Note: the PDK is modified. The flow below ran on IHP SG13G2 with a modified .lib file, in which the cells' delays, pin capacitances and power were randomly rescaled. The results are therefore not those of the original IHP SG13G2. The other PDK files (.lef, .gds, wire RC) are unchanged.

--- src/rtl/spectrum_frame_scheduler_pkg.sv ---
// Shared types and sizes for the spectrum frame scheduler slice.
// Pure declarations: no logic, no latency, no flow control.
package spectrum_pkg;
  localparam int NUM_BINS = 16;
  localparam int DATA_W   = 16;

  typedef logic [DATA_W-1:0]   bin_t;
  typedef bin_t [NUM_BINS-1:0] bins_t;
  typedef logic [3:0]          hold_t;
  typedef logic [3:0]          idx_t;

  typedef enum logic [1:0] {
    IDLE,
    PROCESS,
    WAIT_VBLANK
  } state_t;
endpackage

--- src/rtl/spectrum_frame_scheduler_if.sv ---
// FFT-in / renderer-out bundle of the frame scheduler; master drives FFT and scan line.
// Wires only: no latency; no backpressure, since dropped frames are only counted.
interface spectrum_frame_scheduler_if;
  import spectrum_pkg::*;

  bins_t       i_fft_data;
  logic        i_fft_done;
  logic [10:0] i_VGA_Y;
  bins_t       o_level_data;
  bins_t       o_peak_data;
  logic        o_frame_commit;
  logic        o_busy;
  logic [7:0]  o_drop_cnt;

  modport master (
    output i_fft_data, i_fft_done, i_VGA_Y,
    input  o_level_data, o_peak_data, o_frame_commit, o_busy, o_drop_cnt
  );

  modport slave (
    input  i_fft_data, i_fft_done, i_VGA_Y,
    output o_level_data, o_peak_data, o_frame_commit, o_busy, o_drop_cnt
  );
endinterface

--- src/rtl/spectrum_frame_scheduler_bin_update.sv ---
// Magnitude, level decay and peak-hold for one bin; purely combinational.
// Zero latency, no backpressure; the caller time-shares one instance across bins.
module spectrum_bin_update
  import spectrum_pkg::*;
#(
  parameter int DECAY_STEP  = 256,
  parameter int HOLD_FRAMES = 4
) (
  input  bin_t  x,
  input  bin_t  level,
  input  bin_t  peak,
  input  hold_t hold,
  output bin_t  level_nxt,
  output bin_t  peak_nxt,
  output hold_t hold_nxt
);
  localparam bin_t  STEP    = bin_t'(DECAY_STEP);
  localparam hold_t HOLD    = hold_t'(HOLD_FRAMES);
  localparam bin_t  MIN_NEG = {1'b1, {(DATA_W-1){1'b0}}};
  localparam bin_t  MAX_POS = {1'b0, {(DATA_W-1){1'b1}}};

  bin_t mag, level_dec, peak_dec;

  always_comb begin
    mag       = x;
    level_dec = '0;
    peak_dec  = '0;
    level_nxt = '0;
    peak_nxt  = '0;
    hold_nxt  = '0;

    // The most negative input has no positive twin, so it clips to full scale.
    if (x[DATA_W-1]) begin
      mag = (x == MIN_NEG) ? MAX_POS : bin_t'(-x);
    end

    level_dec = (level >= STEP) ? level - STEP : '0;
    peak_dec  = (peak  >= STEP) ? peak  - STEP : '0;
    level_nxt = (mag > level_dec) ? mag : level_dec;

    if (mag >= peak) begin
      peak_nxt = mag;
      hold_nxt = HOLD;
    end else if (hold != '0) begin
      peak_nxt = peak;
      hold_nxt = hold - 1'b1;
    end else begin
      peak_nxt = (mag > peak_dec) ? mag : peak_dec;
      hold_nxt = '0;
    end
  end
endmodule

--- src/rtl/spectrum_frame_scheduler.sv ---
// Decimates FFT frames, updates level/peak one bin per cycle, commits during vertical blanking.
// Commit lands 18 cycles after an accepted strobe at the earliest; strobes arriving while busy are dropped and counted.
module spectrum_frame_scheduler
  import spectrum_pkg::*;
#(
  parameter int DECIM       = 8,
  parameter int DECAY_STEP  = 256,
  parameter int HOLD_FRAMES = 4,
  parameter int V_ACTIVE    = 480
) (
  input logic                        i_clk,
  input logic                        i_rst,
  spectrum_frame_scheduler_if.slave  bus
);
  localparam int DEC_W = (DECIM > 1) ? $clog2(DECIM) : 1;

  state_t                  state, state_nxt;
  logic [DEC_W-1:0]        dec_cnt;
  idx_t                    b;
  bins_t                   shadow, level_stg, peak_stg, level_q, peak_q;
  hold_t [NUM_BINS-1:0]    hold_stg;
  logic                    commit_q;
  logic [7:0]              drop_cnt;
  logic                    accept, upd_en, commit;
  bin_t                    level_nxt, peak_nxt;
  hold_t                   hold_nxt;

  spectrum_bin_update #(
    .DECAY_STEP  (DECAY_STEP),
    .HOLD_FRAMES (HOLD_FRAMES)
  ) u_bin_update (
    .x         (shadow[b]),
    .level     (level_stg[b]),
    .peak      (peak_stg[b]),
    .hold      (hold_stg[b]),
    .level_nxt (level_nxt),
    .peak_nxt  (peak_nxt),
    .hold_nxt  (hold_nxt)
  );

  always_comb begin
    state_nxt = state;
    accept    = 1'b0;
    upd_en    = 1'b0;
    commit    = 1'b0;
    case (state)
      IDLE: begin
        if (bus.i_fft_done && dec_cnt == '0) begin
          accept    = 1'b1;
          state_nxt = PROCESS;
        end
      end
      PROCESS: begin
        upd_en = 1'b1;
        if (b == idx_t'(NUM_BINS-1)) state_nxt = WAIT_VBLANK;
      end
      WAIT_VBLANK: begin
        if (bus.i_VGA_Y >= 11'(V_ACTIVE)) begin
          commit    = 1'b1;
          state_nxt = IDLE;
        end
      end
      default: state_nxt = IDLE;
    endcase
  end

  always_ff @(posedge i_clk or posedge i_rst) begin
    if (i_rst) state <= IDLE;
    else       state <= state_nxt;
  end

  always_ff @(posedge i_clk or posedge i_rst) begin
    if (i_rst) begin
      dec_cnt   <= '0;
      b         <= '0;
      shadow    <= '0;
      level_stg <= '0;
      peak_stg  <= '0;
      hold_stg  <= '0;
      level_q   <= '0;
      peak_q    <= '0;
      commit_q  <= 1'b0;
      drop_cnt  <= '0;
    end else begin
      commit_q <= commit;
      // Only strobes seen in IDLE advance decimation; busy strobes just bump the drop count.
      if (bus.i_fft_done && state == IDLE) begin
        dec_cnt <= (dec_cnt == DEC_W'(DECIM-1)) ? '0 : dec_cnt + 1'b1;
      end
      if (bus.i_fft_done && state != IDLE && drop_cnt != 8'hFF) begin
        drop_cnt <= drop_cnt + 1'b1;
      end
      if (accept) begin
        shadow <= bus.i_fft_data;
        b      <= '0;
      end else if (upd_en) begin
        level_stg[b] <= level_nxt;
        peak_stg[b]  <= peak_nxt;
        hold_stg[b]  <= hold_nxt;
        b            <= b + 1'b1;
      end
      if (commit) begin
        level_q <= level_stg;
        peak_q  <= peak_stg;
      end
    end
  end

  assign bus.o_level_data   = level_q;
  assign bus.o_peak_data    = peak_q;
  assign bus.o_frame_commit = commit_q;
  assign bus.o_busy         = (state != IDLE);
  assign bus.o_drop_cnt     = drop_cnt;
endmodule
--- src/flat_wrapper.sv ---
// flat-port wrapper written by rule: the top's interface ports become plain ports
module spectrum_frame_scheduler_flat import spectrum_pkg::*;
#(
  parameter int DECIM       = 8,
  parameter int DECAY_STEP  = 256,
  parameter int HOLD_FRAMES = 4,
  parameter int V_ACTIVE    = 480
)
  (i_clk, i_rst, bus_i_fft_data, bus_i_fft_done, bus_i_VGA_Y, bus_o_level_data, bus_o_peak_data, bus_o_frame_commit, bus_o_busy, bus_o_drop_cnt);
  spectrum_frame_scheduler_if bus_i ();
  input logic i_clk;
  input logic i_rst;
  input wire logic [$bits(bus_i.i_fft_data)-1:0] bus_i_fft_data;
  input wire logic [$bits(bus_i.i_fft_done)-1:0] bus_i_fft_done;
  input wire logic [$bits(bus_i.i_VGA_Y)-1:0] bus_i_VGA_Y;
  output wire logic [$bits(bus_i.o_level_data)-1:0] bus_o_level_data;
  output wire logic [$bits(bus_i.o_peak_data)-1:0] bus_o_peak_data;
  output wire logic [$bits(bus_i.o_frame_commit)-1:0] bus_o_frame_commit;
  output wire logic [$bits(bus_i.o_busy)-1:0] bus_o_busy;
  output wire logic [$bits(bus_i.o_drop_cnt)-1:0] bus_o_drop_cnt;
  assign bus_i.i_fft_data = bus_i_fft_data;
  assign bus_i.i_fft_done = bus_i_fft_done;
  assign bus_i.i_VGA_Y = bus_i_VGA_Y;
  assign bus_o_level_data = bus_i.o_level_data;
  assign bus_o_peak_data = bus_i.o_peak_data;
  assign bus_o_frame_commit = bus_i.o_frame_commit;
  assign bus_o_busy = bus_i.o_busy;
  assign bus_o_drop_cnt = bus_i.o_drop_cnt;
  spectrum_frame_scheduler #(.DECIM(DECIM), .DECAY_STEP(DECAY_STEP), .HOLD_FRAMES(HOLD_FRAMES), .V_ACTIVE(V_ACTIVE)) u_core (.i_clk(i_clk), .i_rst(i_rst), .bus(bus_i));
endmodule
--- config.mk ---
export PLATFORM = ihp-sg13g2
export DESIGN_NAME = spectrum_frame_scheduler_flat
export DESIGN_NICKNAME = d
export VERILOG_FILES = /design/src/rtl/spectrum_frame_scheduler_pkg.sv /design/src/rtl/spectrum_frame_scheduler_if.sv /design/src/rtl/spectrum_frame_scheduler_bin_update.sv /design/src/rtl/spectrum_frame_scheduler.sv /design/src/flat_wrapper.sv
export SDC_FILE = /design/constraint.sdc
export NUM_CORES = 2
export LEC_CHECK = 0
export CORE_ASPECT_RATIO = 1.1
export CORE_MARGIN = 22
export CORE_UTILIZATION = 50
export CTS_CLUSTER_DIAMETER = 50
export DETAILED_ROUTE_END_ITERATION = 16
export DONT_BUFFER_PORTS = 1
export GPL_TIMING_DRIVEN = 0
export LIB_FILES = /design/modified/sg13g2_stdcell_typ_1p20V_25C.lib
export MAX_ROUTING_LAYER = Metal4
export PLACE_DENSITY = 0.75
export SETUP_SLACK_MARGIN = 0.15
export SYNTH_ARGS = -nofsm -noshare
export SYNTH_HDL_FRONTEND = slang
export SYNTH_HIERARCHICAL = 1
export SYNTH_SLANG_ARGS = --single-unit
--- constraint.sdc ---
create_clock -name i_clk -period 31.2 [get_ports i_clk]
set_input_delay 3.12 -clock i_clk [delete_from_list [all_inputs] [get_ports i_clk]]
set_output_delay 3.12 -clock i_clk [all_outputs]
set_load 0.005 [all_outputs]
--- ihp-sg13g2_excerpts/config.mk ---
# Excerpt of ihp-sg13g2/config.mk
# The design's config.mk overrides what is set with ?=.
export DONT_USE_CELLS += \
sg13g2_lgcp_1 \
sg13g2_sighold \
sg13g2_slgcp_1 \
sg13g2_dfrbp_2
export IO_PLACER_V ?= Metal2
export IO_PLACER_H ?= Metal3
export CORE_MARGIN ?= 17.5
export PLACE_DENSITY ?= 0.65
export MIN_ROUTING_LAYER    ?= Metal2
export MAX_ROUTING_LAYER    ?= Metal5
--- ihp-sg13g2_excerpts/tech.lef ---
# Excerpt of ihp-sg13g2/lef/sg13g2_tech.lef
LAYER Metal1
  TYPE ROUTING ;
  DIRECTION HORIZONTAL ;
  PITCH 0.42 ;
  WIDTH 0.16 ;
END Metal1
LAYER Metal2
  TYPE ROUTING ;
  DIRECTION VERTICAL ;
  PITCH 0.48 ;
  WIDTH 0.20 ;
END Metal2
LAYER Metal3
  TYPE ROUTING ;
  DIRECTION HORIZONTAL ;
  PITCH 0.42 ;
  WIDTH 0.20 ;
END Metal3
LAYER Metal4
  TYPE ROUTING ;
  DIRECTION VERTICAL ;
  PITCH 0.48 ;
  WIDTH 0.20 ;
END Metal4
LAYER Metal5
  TYPE ROUTING ;
  DIRECTION HORIZONTAL ;
  PITCH 0.42 ;
  WIDTH 0.20 ;
END Metal5
# Excerpt of ihp-sg13g2/lef/sg13g2_stdcell.lef
SITE CoreSite
  CLASS CORE ;
  SIZE 0.48 BY 3.78 ;
END CoreSite
--- ihp-sg13g2_excerpts/setRC.tcl ---
# Excerpt of ihp-sg13g2/setRC.tcl
# kohm/um and pF/um, for estimates until the routed wires are extracted.
set_layer_rc -layer Metal2 -resistance 2.53519E-03 -capacitance 1.69121E-04
set_layer_rc -layer Metal3 -resistance 1.54329E-03 -capacitance 1.82832E-04
set_layer_rc -layer Metal4 -resistance 6.31424E-04 -capacitance 1.66454E-04
set_layer_rc -layer Metal5 -resistance 6.84051E-04 -capacitance 8.57431E-05
set_wire_rc -signal -resistance 2.07259E-03 -capacitance 1.73072E-04
set_wire_rc -clock -resistance 2.48603E-03 -capacitance 1.44812E-04
--- ihp-sg13g2_excerpts/modified/cells.lib ---
/* modified .lib: these are not the original PDK's values */
/* An excerpt, not the whole library; the values are the modified ones that the flow read. Cells:
   for some kinds of gate, the type with the most total area after synthesis. It also covers part of
   the worst setup path after layout. Delay tables are given for some arcs of that path, cut to the
   rows and columns near its slews and loads. Where several tables fit an arc's edges, the slowest
   sets its delay; tables that set no delay on this path are left out. Further tables are examples,
   with their first few index points only. Other cells, attributes and tables are omitted. */
/* /design/modified/sg13g2_stdcell_typ_1p20V_25C.lib (modified) */
library (sg13g2_stdcell_typ_1p20V_25C) {
  delay_model : table_lookup;
  capacitive_load_unit (1,pf);
  leakage_power_unit : "1pW";
  time_unit : "1ns";
  voltage_unit : "1V";
  input_threshold_pct_fall : 50;
  input_threshold_pct_rise : 50;
  nom_voltage : 1.2;
  output_threshold_pct_fall : 50;
  output_threshold_pct_rise : 50;
  slew_lower_threshold_pct_fall : 20;
  slew_lower_threshold_pct_rise : 20;
  slew_upper_threshold_pct_fall : 80;
  slew_upper_threshold_pct_rise : 80;
  power_lut_template (POWER_7x7ds1) {
    variable_1 : input_transition_time;
    variable_2 : total_output_net_capacitance;
  }
  lu_table_template (TIMING_DELAY_7x7ds1) {
    variable_1 : input_net_transition;
    variable_2 : total_output_net_capacitance;
  }
  power_lut_template (passive_POWER_7x1ds1) {
    variable_1 : input_transition_time;
  }
  cell (sg13g2_a22oi_1) {
    area : 10.8486;
    cell_leakage_power : 251.346;
    pin (Y) {
      direction : "output";
      function : "!((A1*A2)+(B1*B2))";
      timing () {
        related_pin : "B1";
        timing_sense : negative_unate;
        timing_type : combinational;
        when : "(A1 * !A2)";
        cell_rise (TIMING_DELAY_7x7ds1) {
          index_1 ("0.0186, 0.0966, 0.174");
          index_2 ("0.0234, 0.039, 0.0648");
          values ( \
            "0.130607, 0.192845, 0.295607", \
            "0.155407, 0.217838, 0.32074", \
            "0.179147, 0.242082, 0.344943" \
          );
        }
      }
    }
    pin (A1) {
      direction : "input";
      capacitance : 0.00319672;
    }
    pin (A2) {
      direction : "input";
      capacitance : 0.00318856;
    }
    pin (B1) {
      direction : "input";
      capacitance : 0.00312901;
    }
    pin (B2) {
      direction : "input";
      capacitance : 0.00310585;
    }
  }
  cell (sg13g2_and2_1) {
    area : 9.072;
    cell_leakage_power : 353.658;
    pin (X) {
      direction : "output";
      function : "(A*B)";
      timing () {
        related_pin : "B";
        timing_sense : positive_unate;
        timing_type : combinational;
        cell_rise (TIMING_DELAY_7x7ds1) {
          index_1 ("0.3294, 0.6408");
          index_2 ("0.001, 0.0234");
          values ( \
            "0.156329, 0.23115", \
            "0.198793, 0.281506" \
          );
        }
      }
    }
    pin (A) {
      direction : "input";
      capacitance : 0.00244086;
    }
    pin (B) {
      direction : "input";
      capacitance : 0.00243468;
    }
  }
  cell (sg13g2_buf_8) {
    area : 23.5872;
    cell_leakage_power : 1572.41;
    pin (X) {
      direction : "output";
      function : "A";
      timing () {
        related_pin : "A";
        timing_sense : positive_unate;
        timing_type : combinational;
        cell_rise (TIMING_DELAY_7x7ds1) {
          index_1 ("0.0186, 0.0966");
          index_2 ("0.001, 0.1872, 0.312");
          values ( \
            "0.03017, 0.0695039, 0.0931921", \
            "0.0505864, 0.0905553, 0.114163" \
          );
        }
      }
      internal_power () {
        related_pin : "A";
        rise_power (POWER_7x7ds1) {
          index_1 ("0.0186, 0.0966");
          index_2 ("0.001, 0.1872");
          values ( \
            "0.0509303, 0.0567551", \
            "0.049927, 0.0539576" \
          );
        }
      }
    }
    pin (A) {
      direction : "input";
      capacitance : 0.00925104;
    }
  }
  cell (sg13g2_dfrbpq_1) {
    area : 48.9888;
    cell_leakage_power : 939.349;
    pin (Q) {
      direction : "output";
      function : "IQ";
      timing () {
        related_pin : "CLK";
        timing_sense : non_unate;
        timing_type : rising_edge;
        cell_rise (TIMING_DELAY_7x7ds1) {
          index_1 ("0.0186, 0.0966");
          index_2 ("0.001, 0.0234, 0.039");
          values ( \
            "0.146933, 0.208263, 0.24898", \
            "0.18225, 0.24412, 0.284946" \
          );
        }
      }
    }
    pin (CLK) {
      direction : "input";
      capacitance : 0.00271429;
      internal_power () {
        rise_power (passive_POWER_7x1ds1) {
          index_1 ("0.0186, 0.0966");
          values ( \
            "0.0111573, 0.0107671" \
          );
        }
      }
    }
    pin (D) {
      direction : "input";
      capacitance : 0.00139123;
    }
    pin (RESET_B) {
      direction : "input";
      capacitance : 0.00498493;
    }
    ff (IQ,IQN) {
      clear : "RESET_B'";
      clocked_on : "CLK";
      next_state : "D";
    }
  }
  cell (sg13g2_inv_1) {
    area : 5.4432;
    cell_leakage_power : 149.318;
    pin (Y) {
      direction : "output";
      function : "!(A)";
      timing () {
        related_pin : "A";
        timing_sense : negative_unate;
        timing_type : combinational;
        cell_rise (TIMING_DELAY_7x7ds1) {
          index_1 ("0.0186, 0.0966, 0.174");
          index_2 ("0.001, 0.0234, 0.039");
          values ( \
            "0.0156292, 0.0645216, 0.0973841", \
            "0.0302734, 0.096808, 0.13098", \
            "0.0375891, 0.122383, 0.16054" \
          );
        }
      }
    }
    pin (A) {
      direction : "input";
      capacitance : 0.00255203;
    }
  }
  cell (sg13g2_mux2_1) {
    area : 18.144;
    cell_leakage_power : 293.143;
    pin (X) {
      direction : "output";
      function : "(!S*A0)+(S*A1)";
      timing () {
        related_pin : "A0";
        timing_sense : positive_unate;
        timing_type : combinational;
        cell_rise (TIMING_DELAY_7x7ds1) {
          index_1 ("0.0186, 0.0966, 0.174");
          index_2 ("0.001, 0.0234, 0.039");
          values ( \
            "0.0769849, 0.1458, 0.189055", \
            "0.111591, 0.18073, 0.22408", \
            "0.13514, 0.20515, 0.248638" \
          );
        }
      }
      internal_power () {
        related_pin : "S";
        rise_power (POWER_7x7ds1) {
          index_1 ("0.0186, 0.0966");
          index_2 ("0.001, 0.0234, 0.039");
          values ( \
            "0.0161567, 0.0168341, 0.0168831", \
            "0.0159941, 0.0166372, 0.0167411" \
          );
        }
      }
    }
    pin (A0) {
      direction : "input";
      capacitance : 0.00272494;
    }
    pin (A1) {
      direction : "input";
      capacitance : 0.00282692;
    }
    pin (S) {
      direction : "input";
      capacitance : 0.0049493;
    }
  }
  cell (sg13g2_nand2_1) {
    area : 7.2576;
    cell_leakage_power : 187.677;
    pin (Y) {
      direction : "output";
      function : "!(A*B)";
      timing () {
        related_pin : "A";
        timing_sense : negative_unate;
        timing_type : combinational;
        cell_fall (TIMING_DELAY_7x7ds1) {
          index_1 ("0.0966, 0.174");
          index_2 ("0.039, 0.0648, 0.108");
          values ( \
            "0.216366, 0.315449, 0.48121", \
            "0.253979, 0.354764, 0.520581" \
          );
        }
      }
    }
    pin (A) {
      direction : "input";
      capacitance : 0.00314566;
    }
    pin (B) {
      direction : "input";
      capacitance : 0.00324615;
    }
  }
  cell (sg13g2_nor2_1) {
    area : 7.2576;
    cell_leakage_power : 181.602;
    pin (Y) {
      direction : "output";
      function : "!(A+B)";
      timing () {
        related_pin : "A";
        timing_sense : negative_unate;
        timing_type : combinational;
        cell_rise (TIMING_DELAY_7x7ds1) {
          index_1 ("0.0186, 0.0966, 0.174");
          index_2 ("0.001, 0.0234, 0.039");
          values ( \
            "0.0322999, 0.133146, 0.202276", \
            "0.0505202, 0.157111, 0.226473", \
            "0.0604204, 0.178021, 0.248268" \
          );
        }
      }
    }
    pin (A) {
      direction : "input";
      capacitance : 0.00307109;
    }
    pin (B) {
      direction : "input";
      capacitance : 0.00294825;
    }
  }
  cell (sg13g2_o21ai_1) {
    area : 9.072;
    cell_leakage_power : 253.28;
    pin (Y) {
      direction : "output";
      function : "!((A1+A2)*B1)";
      timing () {
        related_pin : "B1";
        timing_sense : negative_unate;
        timing_type : combinational;
        when : "(!A1 * A2)";
        cell_rise (TIMING_DELAY_7x7ds1) {
          index_1 ("0.0186, 0.0966, 0.174");
          index_2 ("0.001, 0.0234, 0.039");
          values ( \
            "0.0262113, 0.103863, 0.156151", \
            "0.049992, 0.147256, 0.200681", \
            "0.0625123, 0.18345, 0.241251" \
          );
        }
      }
    }
    pin (A1) {
      direction : "input";
      capacitance : 0.00384357;
    }
    pin (A2) {
      direction : "input";
      capacitance : 0.00380828;
    }
    pin (B1) {
      direction : "input";
      capacitance : 0.00365898;
    }
  }
  cell (sg13g2_or4_1) {
    area : 14.5152;
    cell_leakage_power : 201.057;
    pin (X) {
      direction : "output";
      function : "(A+B+C+D)";
      timing () {
        related_pin : "A";
        timing_sense : positive_unate;
        timing_type : combinational;
        cell_rise (TIMING_DELAY_7x7ds1) {
          index_1 ("0.0186, 0.0966");
          index_2 ("0.001, 0.0234, 0.039");
          values ( \
            "0.043232, 0.0878022, 0.116081", \
            "0.0708032, 0.115276, 0.143564" \
          );
        }
      }
    }
    pin (A) {
      direction : "input";
      capacitance : 0.00225143;
    }
    pin (B) {
      direction : "input";
      capacitance : 0.00217252;
    }
    pin (C) {
      direction : "input";
      capacitance : 0.00214402;
    }
    pin (D) {
      direction : "input";
      capacitance : 0.00207259;
    }
  }
  cell (sg13g2_xnor2_1) {
    area : 14.5152;
    cell_leakage_power : 436.278;
    pin (Y) {
      direction : "output";
      function : "!(A^B)";
      timing () {
        related_pin : "A";
        timing_sense : non_unate;
        timing_type : combinational;
        cell_rise (TIMING_DELAY_7x7ds1) {
          index_1 ("0.0186, 0.0966, 0.174");
          index_2 ("0.001, 0.0234, 0.039");
          values ( \
            "0.0446048, 0.15286, 0.226605", \
            "0.067189, 0.179238, 0.253281", \
            "0.0812187, 0.202021, 0.276703" \
          );
        }
      }
    }
    pin (A) {
      direction : "input";
      capacitance : 0.00624019;
    }
    pin (B) {
      direction : "input";
      capacitance : 0.00564802;
    }
  }
}
Results with the modified .lib:
# Word-level counts from Yosys, hierarchy flattened
# Cells that the tools add are included.
# word_totals
ff_bits	1362
wordCells	175
# classes
add_sub_neg	7
magnitude_cmp	8
eq_ne	9
n_mux	37
n_bitwise	1
reduce_logical	12
# op_table
op	count
bitwise mux 256 bit	2
binary-select mux 16 bit (select 4 bit)	3
2-to-1 mux 16 bit	12
bitwise mux 64 bit	1
demux 16 bit (select 4 bit)	1
greater-or-equal comparator 16 x 9 -> 1 bit (second input constant)	2
> comparator 16 bit	2
subtractor 16 x 9 -> 16 bit (second input constant)	2
2-to-1 mux 4 bit	6
binary-select mux 4 bit (select 4 bit)	1
demux 4 bit (select 4 bit)	1
== test 16 bit (second input constant)	1
greater-or-equal comparator 16 bit	1
negator 16 bit	1
greater-or-equal comparator 11 x 9 -> 1 bit (second input constant)	1
adder 8 x 1 -> 8 bit (second input constant)	1
!= test 8 bit (second input constant)	1
2-to-1 mux 2 bit	3
!= test 2 x 1 -> 1 bit (second input constant)	3
one-hot mux 2 bit (3 select lines)	1
logical AND 1 bit	5
< comparator 4 x 5 -> 1 bit (second input constant)	1
2-to-1 mux 1 bit	5
adder 4 x 1 -> 4 bit (second input constant)	1
other kinds (15)	16

# Logic depth before layout (Yosys ltp)
# depth
word_depth	10
ltp_mapped	28
depth_no_buf	16

# Modules after synthesis
# The synthesis kept the hierarchy.
# modules_own_cells
module	n_inst	cells_per_inst	area_per_inst_um2
spectrum_frame_scheduler	1	3477	106475.9
spectrum_bin_update	1	600	6098.9

# Worst setup path after synthesis
# Ideal clock, no wire load.
# synth_path
path_type	input to register
from	input bus_i_VGA_Y[8]
to	register u_core.level_q, in the netlist u_core/bus.o_level_data[15]
setup_ns	0.114
arrival_ns	3.697
required_ns	31.086
setup_slack_ns	27.389
cell_stages	8
n_path_buf	4
cell_sequence	nand4_1 > nand2_1 > and2_1 > buf_2 > buf_8 > buf_8 > buf_8 > mux2_1
# synth_via
elab_chain_cells	3
# synth_lines
element	line_no	source
from (decl)	flat_wrapper.sv:15	input wire logic [$bits(bus_i.i_VGA_Y)-1:0] bus_i_VGA_Y;
greater-or-equal comparator 11 x 9 -> 1 bit	spectrum_frame_scheduler.sv:58	if (bus.i_VGA_Y >= 11'(V_ACTIVE)) begin
2-to-1 mux 1 bit	spectrum_frame_scheduler.sv:58	
2-to-1 mux 1 bit	spectrum_frame_scheduler.sv:46	case (state)
to (signal assigned)	spectrum_frame_scheduler.sv:103	level_q <= level_stg;
to (decl)	spectrum_frame_scheduler.sv:20	bins_t shadow, level_stg, peak_stg, level_q, peak_q;
# Every way passes these cells.
# A chain may end at the register's enable or synchronous reset.

# Final worst setup path
# layout_path
from	register u_core.b[1]
to	register u_core/peak_stg[213] in the netlist's numbering
# layout_via
elab_chain_cells	10
elab_cells_between_ends	25
classes_between	add/sub (2); order compare (5); eq/ne (1); mux (15); reduce/logical (2)
# layout_lines
element	line_no	source
from (decl)	spectrum_frame_scheduler.sv:19	idx_t b;
from (signal assigned)	spectrum_frame_scheduler.sv:100	b <= b + 1'b1;
binary-select mux 16 bit (select 4 bit)	spectrum_frame_scheduler.sv:32	.x (shadow[b]),
2-to-1 mux 16 bit (implied by the code)	spectrum_frame_scheduler.sv:32	
negator 16 bit / == test 16 bit (equally long branches)	spectrum_frame_scheduler_bin_update.sv:34	mag = (x == MIN_NEG) ? MAX_POS : bin_t'(-x);
2-to-1 mux 16 bit	spectrum_frame_scheduler_bin_update.sv:34	
2-to-1 mux 16 bit	spectrum_frame_scheduler_bin_update.sv:33	if (x[DATA_W-1]) begin
> comparator 16 bit	spectrum_frame_scheduler_bin_update.sv:48	peak_nxt = (mag > peak_dec) ? mag : peak_dec;
2-to-1 mux 16 bit	spectrum_frame_scheduler_bin_update.sv:48	
2-to-1 mux 16 bit	spectrum_frame_scheduler_bin_update.sv:44	end else if (hold != '0) begin
2-to-1 mux 16 bit *	spectrum_frame_scheduler_bin_update.sv:41	if (mag >= peak) begin
net u_core.peak_nxt[5]	spectrum_frame_scheduler.sv:25	bin_t level_nxt, peak_nxt;
bitwise mux 256 bit *	spectrum_frame_scheduler.sv:98	peak_stg[b] <= peak_nxt;
to (signal, indexed assignment)	spectrum_frame_scheduler.sv:98	
to (decl)	spectrum_frame_scheduler.sv:20	
# The timed path passes the listed nets; every way through them passes the cells marked *. The select of a mux whose other input is x is not followed.

# Use of the excerpt's cells after synthesis
# synth_cell_usage
cell_type	count	total_area_um2
dfrbpq_1	1362	66722.7
mux2_1	1357	24621.4
buf_8	99	2335.1
a22oi_1	134	1453.7
o21ai_1	105	952.6
nand2_1	107	776.6
nor2_1	58	420.9
xnor2_1	20	290.3
and2_1	28	254.0
inv_1	37	201.4
or4_1	6	87.1
types not in the excerpt (32)	764	14459.0
all cells	4077	112574.8

# Worst setup path after layout, arc by arc
# Extracted parasitics: loads include the wires, and delays are computed at the effective capacitance, not at the whole load.
# layout_path_start
path_type	register to register
launch_clk_at_ns	0.2215
# layout_path_arcs
cell_type	pins	edges	input_wire_delay_ns	in_slew_ns	load_cap_pF	arc_delay_ns	t_out_ns
dfrbpq_1	CLK->Q	rise->rise	0.0000	0.0125	0.0061	0.1581	0.3795
buf_2	A->X	rise->rise	0.0001	0.0332	0.0318	0.0594	0.4389
buf_8	A->X	rise->rise	0.0002	0.0400	0.0565	0.0465	0.4857
buf_1	A->X	rise->rise	0.0015	0.0222	0.0931	0.1658	0.6529
buf_2	A->X	rise->rise	0.0045	0.2054	0.0453	0.1049	0.7623
buf_1	A->X	rise->rise	0.0001	0.0560	0.0924	0.1713	0.9336
buf_1	A->X	rise->rise	0.0050	0.2048	0.0424	0.1236	1.0622
buf_1	A->X	rise->rise	0.0017	0.0965	0.0666	0.1444	1.2083
mux4_1	S1->X	rise->fall	0.0022	0.1486	0.0164	0.2079	1.4184
a22oi_1	B1->Y	fall->rise	0.0004	0.0818	0.0256	0.1590	1.5778
nand2_1	A->Y	rise->fall	0.0009	0.1677	0.0480	0.2847	1.8634
buf_16	A->X	fall->fall	0.0026	0.2678	0.0331	0.0822	1.9483
[10 not listed]	n/a	n/a	n/a	n/a	n/a	n/a	n/a
o21ai_1	A1->Y	rise->fall	0.0003	0.1525	0.0047	0.1039	3.3289
o21ai_1	A1->Y	fall->rise	0.0000	0.0605	0.0332	0.3083	3.6373
and2_1	B->X	rise->rise	0.0005	0.3489	0.0057	0.1747	3.8125
buf_4	A->X	rise->rise	0.0001	0.0446	0.0393	0.0625	3.8751
buf_16	A->X	rise->rise	0.0005	0.0294	0.0219	0.0352	3.9108
buf_1	A->X	rise->rise	0.0002	0.0107	0.0437	0.0907	4.0017
o21ai_1	A1->Y	rise->fall	0.0007	0.0988	0.0044	0.0893	4.0917
o21ai_1	B1->Y	fall->rise	0.0000	0.0522	0.0207	0.1117	4.2034
buf_1	A->X	rise->rise	0.0008	0.2346	0.0376	0.1198	4.3240
buf_1	A->X	rise->rise	0.0004	0.0860	0.0321	0.0907	4.4151
buf_1	A->X	rise->rise	0.0001	0.0739	0.0764	0.1535	4.5687
mux2_1	A0->X	rise->rise	0.0029	0.1701	0.0050	0.1463	4.7180
# layout_path_end
arrival_ns	4.7180
required_ns	31.3032
setup_slack_ns	26.5852

Results with the modified .lib:
==> out/qor.yml <==
setup_path:
  cp_slowest_stage_delay_ps: 340
  critical_path_class: "reg -> reg"
  cp.required_ps: 31300
  worstSetupEndpointType: "flip-flop"
  reg2reg_slack_ps: 26590
  worst_setup_path_start_kind: "flip-flop"
  r2r-end: "u_core/peak_stg[213]"
  reg2reg_depth: 33
  cpMaxStageDelayCell: "nor4_2"
  path_max_fanout: 8
  critPathMostFrequentCell: "buf_1"
  rr_startpoint: "u_core/b[1]"
  arrival_ps: 4720
floorplan:
  rows: 131
  pin_count: 792
  core_um2: 224000
  start_util: 0.503
  die_h_um: 542
  dieArea_um2: 269000
  die_w_um: 496
  taps: 0
global_routing:
  grt_pass1_vias: 39944
  antenna_found_initial: 1
  grt_pass1_wl_um: 410000
  grt_start_max_net_pins: 17
  grt_usage: 0.197
  overflow: 0
cells_and_area:
  mostFrequentLayoutCells: "dfrbpq_1, mux2_1, buf_1, buf_16, mux4_1"
  fin_nets: 5102
  num_antenna_cells: 0
  drive_above_1_share: 0.114
  area_delta_synth_final_pct: 13.8
  final_common_cell: "dfrbpq_1"
detailed_routing:
  metal2Wirelength_um: 143000
  metal4_length_um: 13600
  routed.top_layer: "Metal4"
  wl_um: 307000
  via_per_inst: 7.91
  dr.pass1.iters: 7
  initialDrtViolationCount: 2903
  wire_per_inst_um: 62.8
  antenna_left: 0
  routed-wl-metal3_um: 150000
  drc_errors: 0
  routed-via-count: 38634
synth:
  synthCells: 4077
  avgSynthCellArea_um2: 27.6
  synth-seq-cells: 1362
  synth_cell_types: 43
  yosysSeqAreaShare: 0.593
  ys.warnings.count: 5
  synth-main-ff-cell: "dfrbpq_1"
  syn_area_um2: 113000
  synth_nets: 4347
clock_tree:
  post-cts-setup-buffers: 0
  h-tree-depth: 5
  clock_sinks: 1362
  cts_tree: "built"
  cts_hold_buf: 0
  cts_buffers: 235
  path_clk_slew_ps: 10
  insertion_delay_ps: 250
  cts.repair.resized: 0
  clk_path_buf_depth: 4
  clock-root-buffer: "buf_16"
sta:
  fmax_mhz: 217
  slew_viol_final: 0
  slew_headroom: 0.810
  finalSetupTns_ps: 0
  worst_pin_slew_ps: 477
  finClkSkew_ps: 39.7
  drv_fanout: 1
  min_period_ps: 4610
  final-setup-viol-count: 0
  fin_crit_sh: 0.148
  rsz0062_at_grt: "no"
  hold_viol_final: 0
placement:
  dp_hpwl_um: 249000
  place_congestion: 0.758
  portBuffers: 0
worst_hold_path:
  holdPathStages: 1
  holdPathEnd: "u_core/dec_cnt[2]"
  min_path_type: "reg -> reg"
  min_from: "u_core/dec_cnt[2]"
flow_run:
  maxCapViolCount: 0
status:
  violations: "fanout limit"
  run_status: "complete, but fails checks"
through the flow:
| stage | cells | hold WS [ps] | area (um2) | setup slack, ps | util |
|---|---|---|---|---|---|
| floorplan | 4077 | 238 | 113000 | 11070 | - |
| global placement | 4077 | 246 | 113000 | 4500 | 0.503 |
| detailed placement | 4594 | 253 | 116000 | 26660 | 0.520 |
| CTS | 4884 | 256 | 128000 | 26650 | 0.572 |
| global route | 4885 | 198 | 128000 | 26310 | 0.572 |
| finish | 4885 | 254 | 128000 | 26590 | 0.572 |
cells by family after synthesis:
kind of cell    after synthesis  share of synthesized area
xor+xnor                     33                    0.00425
compound gates              323                     0.0295
flops                      1362                      0.593
simple gates                369                     0.0294
buf+inv                     418                     0.0538
mux                        1572                      0.290
synthesized netlist by cell type, types with 37 or more instances:
cell	n	area [um2]
o21ai_1	105	953
dfrbpq_1	1362	66700
buf_8	99	2340
buf_2	54	490
inv_1	37	201
nand2_1	107	777
buf_1	153	1110
a21oi_1	51	463
nor2_1	58	421
a22oi_1	134	1450
mux4_1	208	7930
buf_4	47	682
mux2_1	1357	24600
how the worst max path moves through the flow:
stage / startpoint / to / slack [ps] / depth (start not counted)
floorplan: i_rst / u_core/b[0] / 11070 / 1
global placement: i_rst / u_core/bus.o_level_data[40] / 4500 / 1
detailed placement: bus_i_VGA_Y[8] / u_core/bus.o_level_data[241] / 26660 / 9
CTS: u_core/b[1] / u_core/peak_stg[245] / 26650 / 33
global route: u_core/b[1] / u_core/peak_stg[245] / 26310 / 33
finish: u_core/b[1] / u_core/peak_stg[213] / 26590 / 33
sequential cells by signal, indices dropped and copies added (netlist names):
name                       flops
u_core/bus.o_level_data      256
u_core/dec_cnt                 3
u_core/bus.o_frame_commit      1
u_core/level_stg             256
u_core/hold_stg               64
u_core/peak_stg              256
u_core/bus.o_peak_data       256
u_core/b                       4
u_core/bus.o_drop_cnt          8
u_core/shadow                256
u_core/state                   2
routing by layer:
metal	track usage	vias to the layer above
Metal5	-	-
Metal4	0.0119	0
Metal3	0.253	1277
Metal2	0.312	19486
Metal1	-	17871
worst max-delay path: cells and delay by family, from the launching register on:
family                    cells  cell delay, ps
buffers and inverters        18            1840
AOI/OAI and AO/OA             8            1030
and+or+nand+nor               4             910
muxes                         2             360
DFF                           1             160
xor gates and xnor gates      1             150
layout make-up:
cell class | count | area (um2)
Sequential cell | 1362 | 66700
Fill cell | 10250 | 95700
Timing Repair Buffer | 518 | 3760
Inverter | 38 | 212
Multi-Input combinational cell | 2297 | 39800
Clock inverter | 11 | 98.0
Clock buffer | 279 | 11700
Buffer | 380 | 5840
Power is left out: the tool's default activity adds up to more than one toggle a clock period on the data nets, which glitch-free logic cannot reach.
